===== src/rtl/sipo_frame_n_pkg.sv =====
// Shared constants for the serial-in/parallel-out framing stage.
package sipo_frame_n_pkg;

  // Framing FSM state encoding. HOLD is the only state in which a word is presented.
  localparam logic ST_FILL = 1'b0;
  localparam logic ST_HOLD = 1'b1;

  // Default frame width.
  localparam int unsigned WORD_N = 4;

endpackage


===== src/rtl/sipo_bit_counter.sv =====
// Counts accepted bits within the current partial frame; wraps from n-1 back to 0.
module sipo_bit_counter #(
  parameter int unsigned n  = 4,
  parameter int unsigned CW = 2
) (
  input  logic          clk,
  input  logic          reset_n,
  input  logic          inc,
  input  logic          clr,
  output logic [CW-1:0] count,
  output logic          last
);

  localparam logic [CW-1:0] LastVal = CW'(n - 1);

  logic [CW-1:0] count_q;
  logic [CW-1:0] count_d;

  assign count = count_q;
  assign last  = (count_q == LastVal);

  // Next count: clear wins, otherwise step and wrap on the final bit of a frame.
  always_comb begin
    count_d = count_q;
    if (clr) begin
      count_d = '0;
    end else if (inc) begin
      count_d = last ? '0 : count_q + CW'(1);
    end
  end

  // Count register.
  always_ff @(posedge clk or negedge reset_n) begin
    if (!reset_n) begin
      count_q <= '0;
    end else begin
      count_q <= count_d;
    end
  end

endmodule


===== src/rtl/sipo_frame_n.sv =====
// Serial-in/parallel-out framing stage: assembles n serial bits (LSB first) into a word and
// holds it behind a valid/ack handshake. Bits arriving while a word is held and not being
// acknowledged are dropped and flagged on a sticky overrun.
module sipo_frame_n
  import sipo_frame_n_pkg::*;
#(
  parameter int unsigned n  = WORD_N,
  parameter int unsigned CW = (n > 1) ? $clog2(n) : 1
) (
  input  logic          clk,
  input  logic          reset_n,
  input  logic          clear,
  input  logic          serial_in,
  input  logic          shift_en,
  input  logic          word_ack,
  output logic [n-1:0]  word,
  output logic          word_valid,
  output logic [CW-1:0] bit_count,
  output logic          overrun
);

  logic          state_q, state_d;
  logic [n-1:0]  shreg_q, shreg_d;
  logic [n-1:0]  word_q, word_d;
  logic          overrun_q, overrun_d;

  logic [n-1:0]  shifted;
  logic          accept;
  logic          complete;
  logic          drop;
  logic          cnt_last;

  // A bit is taken in FILL, or in HOLD when the held word is acknowledged in the same cycle.
  assign accept   = shift_en & ~clear & ((state_q == ST_FILL) | word_ack);
  assign complete = accept & cnt_last;
  assign drop     = shift_en & ~clear & (state_q == ST_HOLD) & ~word_ack;

  // New bits enter at the MSB so the first bit of a frame ends up in bit 0.
  if (n == 1) begin : g_shift_one
    assign shifted = serial_in;
  end else begin : g_shift_many
    assign shifted = {serial_in, shreg_q[n-1:1]};
  end

  sipo_bit_counter #(
    .n  (n),
    .CW (CW)
  ) u_bit_counter (
    .clk     (clk),
    .reset_n (reset_n),
    .inc     (accept),
    .clr     (clear),
    .count   (bit_count),
    .last    (cnt_last)
  );

  // Next-state for FSM, shift register, word register and overrun flag.
  always_comb begin
    state_d   = state_q;
    shreg_d   = shreg_q;
    word_d    = word_q;
    overrun_d = overrun_q;

    if (clear) begin
      state_d   = ST_FILL;
      shreg_d   = '0;
      word_d    = '0;
      overrun_d = 1'b0;
    end else begin
      if (accept) begin
        shreg_d = shifted;
      end
      if (complete) begin
        word_d = shifted;
      end
      if (drop) begin
        overrun_d = 1'b1;
      end

      case (state_q)
        ST_FILL: begin
          if (complete) begin
            state_d = ST_HOLD;
          end
        end
        ST_HOLD: begin
          // For n=1 the bit accepted alongside the ack completes the next word at once.
          if (word_ack) begin
            state_d = complete ? ST_HOLD : ST_FILL;
          end
        end
        default: state_d = ST_FILL;
      endcase
    end
  end

  // State registers, all asynchronously reset.
  always_ff @(posedge clk or negedge reset_n) begin
    if (!reset_n) begin
      state_q   <= ST_FILL;
      shreg_q   <= '0;
      word_q    <= '0;
      overrun_q <= 1'b0;
    end else begin
      state_q   <= state_d;
      shreg_q   <= shreg_d;
      word_q    <= word_d;
      overrun_q <= overrun_d;
    end
  end

  // Word goes to the downstream OR-reduction unchanged; valid is a direct decode of the state flop.
  assign word       = word_q;
  assign word_valid = (state_q == ST_HOLD);
  assign overrun    = overrun_q;

endmodule

===== config.mk =====
export PLATFORM = asap7
export DESIGN_NAME = sipo_frame_n
export DESIGN_NICKNAME = d
export VERILOG_FILES = /design/src/rtl/sipo_frame_n_pkg.sv /design/src/rtl/sipo_bit_counter.sv /design/src/rtl/sipo_frame_n.sv
export SDC_FILE = /design/constraint.sdc
export NUM_CORES = 1
export LEC_CHECK = 0
export BUFFER_PORTS_ARGS = -buffer_cell BUFx2_ASAP7_75t_R
export CAP_MARGIN = 0
export CORE_UTILIZATION = 40
export CORNER = BC
export DETAILED_ROUTE_END_ITERATION = 10
export MAX_ROUTING_LAYER = M5
export PLACE_DENSITY = 0.62
export SLEW_MARGIN = 20
export SYNTH_ARGS = -nofsm -noshare
export SYNTH_HDL_FRONTEND = slang
export SYNTH_HIERARCHICAL = 1
export SYNTH_MINIMUM_KEEP_SIZE = 0
export SYNTH_SLANG_ARGS = --single-unit

===== constraint.sdc =====
# times in ps, capacitances in fF
create_clock -name clk -period 180 [get_ports clk]
set_input_delay 36 -clock clk [delete_from_list [all_inputs] [get_ports clk]]
set_output_delay 36 -clock clk [all_outputs]
set_load 2 [all_outputs]

==> impl_metrics.env, run 1 <==
export IMPL_gp_congestion=0.488
export IMPL_synth_seq_cells=11
export IMPL_worstSetupStartpoint="u_bit_counter/count[0]"
export IMPL_hold_viol=0
export IMPL_synth_most_common_cell="INVx1"
export IMPL_cts_made_buffers=3
export IMPL_p_leak_nw=4.69
export IMPL_synth_top_area_share=0.498
export IMPL_antenna_cells=0
export IMPL_ios=14
export IMPL_worstSetupStartpointType="flip-flop"
export IMPL_synth_area_sq_um=8.37
export IMPL_end_kind="flip-flop"
export IMPL_rsz0062_at_grt="no"
export IMPL_vdd_drop_max_mv=2.96
export IMPL_cp_arrival_ps=168
export IMPL_period_share=0.843
export IMPL_grt_total_usage=0.0551
export IMPL_cpLargestDelayFamily="simple AND/OR/NAND/NOR gates"
export IMPL_final_nets=91
export IMPL_yosysWarnings=33
export IMPL_synth_area_leaders="DFFASRHQNx1, AOI221x1, INVx1"
export IMPL_port_buffers=13
export IMPL_ys_seq_area_frac=0.498
export IMPL_hold_class="input pin to asynchronous set/reset pin"
export IMPL_grt_max_degree=12
export IMPL_worstPathRequired_ps=196
export IMPL_postCtsHoldBufs=0
export IMPL_die_height_um=6.57
export IMPL_ctsResizeCount=0
export IMPL_grt_pass1_wl_um=228
export IMPL_insertion_delay_ps=29
export IMPL_overflow=0
export IMPL_htreeDepth=1
export IMPL_dieArea_sq_um=43.2
export IMPL_drive_gt1_frac=0.393
export IMPL_routed_via_density=5.17
export IMPL_period_needed_ps=152
export IMPL_drtAntennaViolNets=0
export IMPL_first_iter_violations=1
export IMPL_cts_root_buf="BUFx2"
export IMPL_syn_to_final_growth_pct=29.3
export IMPL_synth_ff_type="DFFASRHQNx1"
export IMPL_clock_path_buffers=2
export IMPL_dr_pass1_iters=2
export IMPL_wl_um=135
export IMPL_fin_total_pwr_mw=0.140
export IMPL_post_drt_wl_per_cell_um=1.16
export IMPL_die_width_um=6.57
export IMPL_synthArstFlopShare=1.00
export IMPL_worst_path_stages=4
export IMPL_avgSynthCellArea_sq_um=0.144
export IMPL_crit_path_cell_trace="NOR2x1 > INVx1 > OR4x2 > AOI221x1"
export IMPL_synth_commonest_cells="INVx1, DFFASRHQNx1, AO21x1, AND2x2, NOR2x1"
export IMPL_cts_tree="built"
export IMPL_vias=600
export IMPL_worst_pin_slew_ps=37.5
export IMPL_setup_viol=0
export IMPL_yosys_area_top_type="DFFASRHQNx1"
export IMPL_worst_r2r_setup_slack_ps=28
export IMPL_slew_headroom=0.883
export IMPL_worstReg2RegEnd="word[2]"
export IMPL_power_density_nw_per_um2=12900
export IMPL_clock_skew_ps=1.54
export IMPL_slowest_stage="DFFASRHQNx1"
export IMPL_grt_pass1_vias=548
export IMPL_cp_max_fo=5
export IMPL_synth_cell_type_count=19
export IMPL_tns_ps=0
export IMPL_crit_buf_inv=1
export IMPL_cap_violations=0
export IMPL_core_region_area_sq_um=19.6
export IMPL_critical_path_class="flip-flop to flip-flop"
export IMPL_cpPeakStageDelay_ps=55
export IMPL_drc=0
export IMPL_reg2reg_depth=4
export IMPL_post_cts_setup_buffers=0
export IMPL_slew_violations=0
export IMPL_r2r_start="u_bit_counter/count[0]"
export IMPL_status="completed"
export IMPL_cts_clk_slew_worst_paths_ps=15
export IMPL_fillers=110
export IMPL_critPathCapture="word[2]"
export IMPL_synthCells=58
export IMPL_timing_fmax_mhz=6590
export IMPL_dp_hpwl_um=109
export IMPL_initial_utilization=0.427
export IMPL_cts_sinks=11
export IMPL_num_rows=16
## power breakdown
group,internal [mW],switching [mW],leakage [nW]
Combinational,0.00860,0.0135,3.41
Clock,0.0295,0.0305,0.174
Sequential,0.0552,0.00225,1.11
## placed cells by master (no fill, tap or decap), drive strengths merged
cell / Yosys / routed
BUF: 2 / 19
INV: 15 / 15
DFFASRHQN: 11 / 11
TIEHI: 2 / 11
AO21: 6 / 6
NOR2: 4 / 4
AND2: 4 / 4
AOI221: 3 / 3
OA211: 3 / 3
AOI21: 2 / 2
OR2: 1 / 1
AND3: 1 / 1
OR4: 1 / 1
AND5: 1 / 1
OR3: 1 / 1
XOR2: 1 / 1
## per-stage QoR
stage,setup slack (ps),area (sq um),utilization,hold slack [ps],cells
global route,27.1,10.8,0.552,5.00,116
detailed placement,31.6,10.5,0.537,40.7,112
floorplan,29.7,8.76,-,19.1,67
finish,28.2,10.8,0.552,5.21,116
CTS,28.5,10.8,0.552,5.94,116
global placement,32.0,10.5,0.537,40.8,112
## cell type report
cell class              instances  area (sq um)  share of cell area
inverters                      15         0.729              0.0674
flip-flops and latches         11          4.17               0.385
multi-input cells              28          3.09               0.286
clock buffers                   4         0.292              0.0270
tie cells                      11         0.481              0.0445
well taps                      32         0.933              0.0863
repair buffers                 15          1.12               0.104
## registers in the layout, indices dropped and copies added (netlist names)
name	flops
word_valid	1
u_bit_counter/count	2
word	4
overrun	1
shreg_q	3
## per-layer routing
layer  global-route usage  up-vias  wire, um
M7                      -        -         0
M6                      -        0         0
M5                 0.0243        0         7
M4                 0.0248       18        18
M3                 0.0838       45        64
M2                 0.0754      312        44
M1                      -      225         -
## worst min path at each step
| stage | end | from | cells after the start | slack (ps) |
|---|---|---|---|---|
| floorplan | overrun | reset_n | 0 | 19 |
| CTS | overrun | reset_n | 1 | 6 |
| global placement | overrun | reset_n | 1 | 41 |
| finish | overrun | reset_n | 1 | 5 |
| global route | overrun | reset_n | 1 | 5 |
| detailed placement | overrun | reset_n | 1 | 41 |
## cell families (layout without fill, tap and decap cells)
kind of cell / count (synthesis) / after routing / synth area share
and+or+nand+nor: 13 / 13 / 0.143
buffers and inverters: 17 / 34 / 0.122
AOI/OAI and AO/OA: 14 / 14 / 0.207
other: 2 / 11 / 0.0105
DFF: 11 / 11 / 0.498
xor gates and xnor gates: 1 / 1 / 0.0192
## worst reg2reg max path: cells and delay by family, from the launching register on
kind	cells	stage delay, ps
and+or+nand+nor	2	61
DFF	1	55
AOI/OAI and AO/OA	1	14
buffers and inverters	1	8
Note: power is estimated with default switching activity, not from simulation.
==> inputs of run 2 (changes only) <==
==> constraint.sdc (replaced) <==
# times in ps, capacitances in fF
create_clock -name clk -period 140 [get_ports clk]
set_input_delay 28 -clock clk [delete_from_list [all_inputs] [get_ports clk]]
set_output_delay 28 -clock clk [all_outputs]
set_load 2 [all_outputs]
==> run 2 against run 1 <==
The flow now finishes with violations (negative setup slack). Count of clock-buffer cells in the layout stayed put. Sequential power is 27% higher. Cell area is 7.8% higher. Via count is 6.2% higher. Total power is 33% higher. Routed wire length is 10% higher. Register-to-register slack worse by 29 ps. Clock power is 29% higher. Clock skew is 0.082 ps lower. Critical endpoint is now bit_count[0].
==> impl_metrics.env, run 2 (synthesis gave the netlist of run 1 again) <==
export IMPL_status="complete, but fails checks"
export IMPL_violations="negative setup slack"
export IMPL_drive_gt1_frac=0.484
export IMPL_period_needed_ps=141
export IMPL_rsz0062_at_grt="yes"
export IMPL_wl_m3_um=70
export IMPL_core_region_area_sq_um=19.6
export IMPL_worstPathRequired_ps=112
export IMPL_worstSetupStartpoint="u_bit_counter/count[0]"
export IMPL_hold_viol=0
export IMPL_switching_power_mw=0.0612
export IMPL_first_iter_violations=18
export IMPL_largest_reg_flops=4
export IMPL_num_rows=16
export IMPL_hold_class="input pin to asynchronous set/reset pin"
export IMPL_slowest_stage="DFFASRHQNx1"
export IMPL_post_drt_wl_per_cell_um=1.19
export IMPL_cts_sinks=11
export IMPL_crit_path_cell_trace="BUFx3 > INVx2 > BUFx3"
export IMPL_grt_total_usage=0.0628
export IMPL_cp_arrival_ps=113
export IMPL_cap_violations=0
export IMPL_power_density_nw_per_um2=15900
export IMPL_dr_pass1_iters=2
export IMPL_timing_fmax_mhz=7090
export IMPL_cpPeakStageDelay_ps=46
export IMPL_crit_buf_inv=3
export IMPL_cts_tree="built"
export IMPL_port_buffers=13
export IMPL_vdd_drop_max_mv=4.06
export IMPL_end_kind="output pin"
export IMPL_final_nets=100
export IMPL_fin_total_pwr_mw=0.186
export IMPL_cpLargestDelayFamily="flip-flops"
export IMPL_worst_r2r_setup_slack_ps=-0.6
export IMPL_worstSetupStartpointType="flip-flop"
export IMPL_worst_pin_slew_ps=35.5
export IMPL_cts_made_buffers=3
export IMPL_die_height_um=6.57
export IMPL_power_frac_clock=0.417
export IMPL_grt_pass1_wl_um=258
export IMPL_final_common_cell="BUFx2"
export IMPL_cts_root_buf="BUFx2"
export IMPL_cts_clk_slew_worst_paths_ps=15
export IMPL_m2Wirelength_um=52
export IMPL_final_area_sq_um=11.7
export IMPL_insertion_delay_ps=29
export IMPL_die_width_um=6.57
export IMPL_clock_path_buffers=2
export IMPL_slew_headroom=0.889
export IMPL_seqPwrFrac=0.393
export IMPL_placed_cell_area_sq_um=11.0
export IMPL_layout_common_cells="BUFx2, BUFx3, DFFASRHQNx1, TIEHIx1, INVx1"
export IMPL_wl_um=149
export IMPL_setup_viol=2
export IMPL_clock_skew_ps=1.46
export IMPL_cp_max_fo=2
export IMPL_r2r_start="u_bit_counter/count[1]"
export IMPL_htreeDepth=1
export IMPL_grt_max_degree=12
export IMPL_dp_hpwl_um=121
export IMPL_power_frac_comb=0.190
export IMPL_ios=14
export IMPL_antenna_cells=0
export IMPL_vias=637
export IMPL_drtAntennaViolNets=0
export IMPL_slew_violations=0
export IMPL_worst_path_most_repeated_cell="BUFx3"
export IMPL_dieArea_sq_um=43.2
export IMPL_critical_path_class="flip-flop to output pin"
export IMPL_power_switching_share=0.330
export IMPL_period_share=1.01
export IMPL_p_int_mw=0.124
export IMPL_initial_utilization=0.427
export IMPL_grt_pass1_vias=587
export IMPL_overflow=0
export IMPL_p_leak_nw=5.77
export IMPL_wl_m4_um=15
export IMPL_drc=0
export IMPL_reg2reg_depth=4
export IMPL_gp_congestion=0.517
export IMPL_syn_to_final_growth_pct=39.4
export IMPL_routed_via_density=5.10
export IMPL_worst_slack_ps=-1.11
export IMPL_worstReg2RegEnd="word[2]"
run 2: changes by cell type in the layout (fill, tap and decap cells not counted):
cell,change
AND3x1,-1
AND3x2,+1
BUFx2,-1
BUFx3,+10
INVx1,-2
INVx2,+2
run 2: what timing repair did:
item | 4_1_cts | 5_1_grt
pin swaps | 0 | 2
setup buffers | 2 | 1
endpoints found under the setup margin | 7 | 11
hold buffers | 1 | 0
gates resized for setup | 1 | 3
hold endpoints to repair | 11 | 0
run 2: worst max path at each step:
| stage | end | cells after the start |
|---|---|---|
| floorplan | u_bit_counter/count[1] | 6 |
| global placement | shreg_q[1] | 4 |
| detailed placement | shreg_q[1] | 4 |
| CTS | word[2] | 4 |
| global route | bit_count[0] | 3 |
| finish | bit_count[0] | 3 |
run 2: power groups by stage:
stage | sequential (mW) | combinational, mW | clock [mW]
3_3_place_gp | 0.0747 | 0.0322 | 0
2_1_floorplan | 0.0754 | 0.0204 | 0
6_report | 0.0730 | 0.0353 | 0.0774
5_1_grt | 0.0730 | 0.0369 | 0.0828
3_5_place_dp | 0.0748 | 0.0322 | 0
4_1_cts | 0.0730 | 0.0349 | 0.0781
run 2: layer usage:
layer | vias up | track usage | part of all wire
M2 | 339 | 0.0881 | 0.35
M5 | 0 | 0.0254 | 0.067
M4 | 14 | 0.0248 | 0.10
M7 | - | - | 0
M3 | 41 | 0.0981 | 0.47
M6 | 0 | - | 0
M1 | 243 | - | -
run 2: area by class of cell:
class	count	area, sq um
fillers	113	7.93
flip-flops and latches	11	4.17
multi-input cells	28	3.11
repair buffers	24	1.92
well taps	32	0.933
inverters	15	0.758
tie cells	11	0.481
clock buffers	4	0.292
run 2: metrics by stage:
stage | TNS (ps) | util | setup slack [ps] | cells | hold WS (ps)
floorplan | -6.99 | - | -5.96 | 67 | 11.1
global placement | 0 | 0.560 | 0.871 | 117 | 32.6
detailed placement | -6.43 | 0.560 | -2.06 | 117 | 32.6
CTS | -2.37 | 0.589 | -1.23 | 124 | 9.18
global route | -15.6 | 0.595 | -4.80 | 125 | 9.22
finish | -1.72 | 0.595 | -1.11 | 125 | 8.77
run 2: worst reg2reg max path, stage by stage (launching register included):
cell         delay, ps
DFFASRHQNx1         51
NOR2x1              16
INVx1                8
OR4x2               37
AOI221x1            15
==> inputs of run 3 (changes only) <==
--- a/config.mk
+++ b/config.mk
@@ -6,12 +6,13 @@
 export NUM_CORES = 1
 export LEC_CHECK = 0
 export BUFFER_PORTS_ARGS = -buffer_cell BUFx2_ASAP7_75t_R
-export CAP_MARGIN = 0
-export CORE_UTILIZATION = 40
+export CAP_MARGIN = 15
+export CORE_UTILIZATION = 45
 export CORNER = BC
 export DETAILED_ROUTE_END_ITERATION = 10
+export GPL_TIMING_DRIVEN = 0
 export MAX_ROUTING_LAYER = M5
-export PLACE_DENSITY = 0.62
+export PLACE_DENSITY = 0.68
 export SLEW_MARGIN = 20
 export SYNTH_ARGS = -nofsm -noshare
 export SYNTH_HDL_FRONTEND = slang
==> run 3 against run 2 <==
The flow still finishes with violations (negative setup slack). Critical endpoint is now u_bit_counter/count[1]. Via count is 0.31% lower. Fmax down 4.2%. Critical path depth is 3 higher. Clock power up 3.0%. Non-clock buffer count is 1 higher. First-iteration DRC count down 61%. Worst setup slack worse by 6.2 ps. Routed wire length increased by 3.4%. Cell area grew 2.2%. Global-route usage rose by 0.28 points. Register-to-register slack got worse by 7 ps. Clock skew increased by 0.89 ps.
==> impl_metrics.env, run 3 (synthesis gave the netlist of run 1 again) <==
export IMPL_status="complete, but fails checks"
export IMPL_violations="negative setup slack"
export IMPL_cts_clk_slew_worst_paths_ps=17
export IMPL_die_width_um=6.31
export IMPL_dr_pass1_iters=2
export IMPL_worstSetupStartpoint="word_valid"
export IMPL_insertion_delay_ps=30
export IMPL_rsz0062_at_grt="yes"
export IMPL_cp_arrival_ps=163
export IMPL_core_region_area_sq_um=17.3
export IMPL_setup_viol=7
export IMPL_gp_congestion=0.478
export IMPL_crit_buf_inv=2
export IMPL_slew_headroom=0.887
export IMPL_post_drt_wl_per_cell_um=1.24
export IMPL_overflow=0
export IMPL_wl_um=154
export IMPL_routed_via_density=5.12
export IMPL_p_leak_nw=6.16
export IMPL_syn_to_final_growth_pct=42.5
export IMPL_slew_violations=0
export IMPL_wl_m3_um=72
export IMPL_worst_pin_slew_ps=36.3
export IMPL_cts_root_buf="BUFx2"
export IMPL_slowest_stage="DFFASRHQNx1"
export IMPL_layout_common_cells="BUFx2, BUFx3, DFFASRHQNx1, TIEHIx1, INVx1"
export IMPL_num_rows=15
export IMPL_drc=0
export IMPL_end_kind="flip-flop"
export IMPL_power_density_nw_per_um2=16100
export IMPL_drive_gt1_frac=0.489
export IMPL_cts_tree="built"
export IMPL_first_iter_violations=7
export IMPL_grt_pass1_vias=588
export IMPL_dieArea_sq_um=39.8
export IMPL_ios=14
export IMPL_hp_start="clear"
export IMPL_initial_utilization=0.484
export IMPL_port_buffers=13
export IMPL_cts_sinks=11
export IMPL_cpPeakStageDelay_ps=45
export IMPL_wl_m4_um=16
export IMPL_hold_worst_slack_ps=5.74
export IMPL_cpLargestDelayFamily="simple AND/OR/NAND/NOR gates"
export IMPL_hold_viol=0
export IMPL_worstSetupStartpointType="flip-flop"
export IMPL_clock_skew_ps=2.35
export IMPL_clock_path_buffers=2
export IMPL_vdd_drop_max_mv=5.32
export IMPL_worstPathRequired_ps=156
export IMPL_timing_fmax_mhz=6790
export IMPL_die_height_um=6.31
export IMPL_htreeDepth=1
export IMPL_drtAntennaViolNets=0
export IMPL_period_needed_ps=147
export IMPL_post_place_ws_ps=-14.8
export IMPL_period_share=1.05
export IMPL_place_inst=110
export IMPL_vias=635
export IMPL_postLayoutCoreUtil=0.690
export IMPL_crit_path_cell_trace="OR2x2 > AND3x1 > BUFx6f > INVx2 > OR3x1 > AOI21x1"
export IMPL_grt_pass1_wl_um=256
export IMPL_cts_made_buffers=3
export IMPL_m2Wirelength_um=57
export IMPL_final_nets=101
export IMPL_critical_path_class="flip-flop to flip-flop"
export IMPL_final_common_cell="BUFx2"
export IMPL_fillers=89
export IMPL_cp_max_fo=6
export IMPL_r2r_start="word_valid"
export IMPL_hold_class="input pin to flip-flop"
export IMPL_grt_max_degree=12
export IMPL_worst_slack_ps=-7.28
export IMPL_fin_cells=124
export IMPL_dp_hpwl_um=106
export IMPL_grt_total_usage=0.0655
export IMPL_largest_reg_flops=4
export IMPL_antenna_cells=0
export IMPL_cap_violations=0
==> run 3: per-layer routing <==
| layer | track usage | vias up | part of all wire |
|---|---|---|---|
| M7 | - | - | 0 |
| M6 | - | 0 | 0 |
| M5 | 0.0274 | 0 | 0.039 |
| M4 | 0.0237 | 15 | 0.10 |
| M3 | 0.0954 | 42 | 0.47 |
| M2 | 0.102 | 333 | 0.37 |
| M1 | - | 245 | - |
==> run 3: timing repair <==
item | in CTS | in global routing
pin swaps | 4 | 6
setup buffers | 5 | 4
hold buffers | 1 | 0
resized for setup | 1 | 6
endpoints found under the setup margin | 7 | 10
endpoints found under the hold margin | 11 | 0
==> run 3: stage by stage <==
stage          power [mW]  setup TNS (ps)  instance area (sq um)
2_1_floorplan      0.0958           -6.99                   8.78
3_3_place_gp        0.106           -38.6                   10.6
3_5_place_dp        0.106           -43.5                   10.6
4_1_cts             0.188           -32.1                   11.4
5_1_grt             0.198           -45.8                   11.9
6_report            0.192           -19.4                   11.9
==> run 3: worst register-to-register path: cells and delay by family, from the launching register on <==
family | cells | stage delay, ps
AO/OA/AOI/OAI | 1 | 8
flip-flops | 1 | 45
AND/OR/NAND/NOR | 3 | 58
buffers and inverters | 2 | 22
==> run 3: worst paths after layout <==
| path | to | slack (ps) | depth (start not counted) |
|---|---|---|---|
| worst min-delay path | u_bit_counter/count[1] | 6 | 2 |
| worst min register to register | word[0] | 46 | 1 |
| max in group asynchronous | shreg_q[2] | 120 | 2 |
| min in group asynchronous | word[3] | 8 | 2 |
| worst max-delay path | u_bit_counter/count[1] | -7 | 6 |
| worst max register to register | u_bit_counter/count[1] | -7 | 6 |
==> run 3: layout make-up <==
type	count	area, sq um	share of cell area
Timing Repair Buffer	23	1.91	0.160
Buffer	2	0.292	0.0244
Inverter	15	0.758	0.0636
Tie cell	11	0.481	0.0403
Multi-Input combinational cell	28	3.15	0.264
Tap cell	30	0.875	0.0733
Clock buffer	4	0.292	0.0244
Sequential cell	11	4.17	0.350
==> run 3: where the power goes <==
part           internal (mW)  total, mW  leakage, nW  switching [mW]
logic                 0.0190     0.0397         4.88          0.0207
registers             0.0709     0.0730         1.11         0.00205
clock network         0.0379     0.0797        0.174          0.0417
total                  0.128      0.192         6.16          0.0645
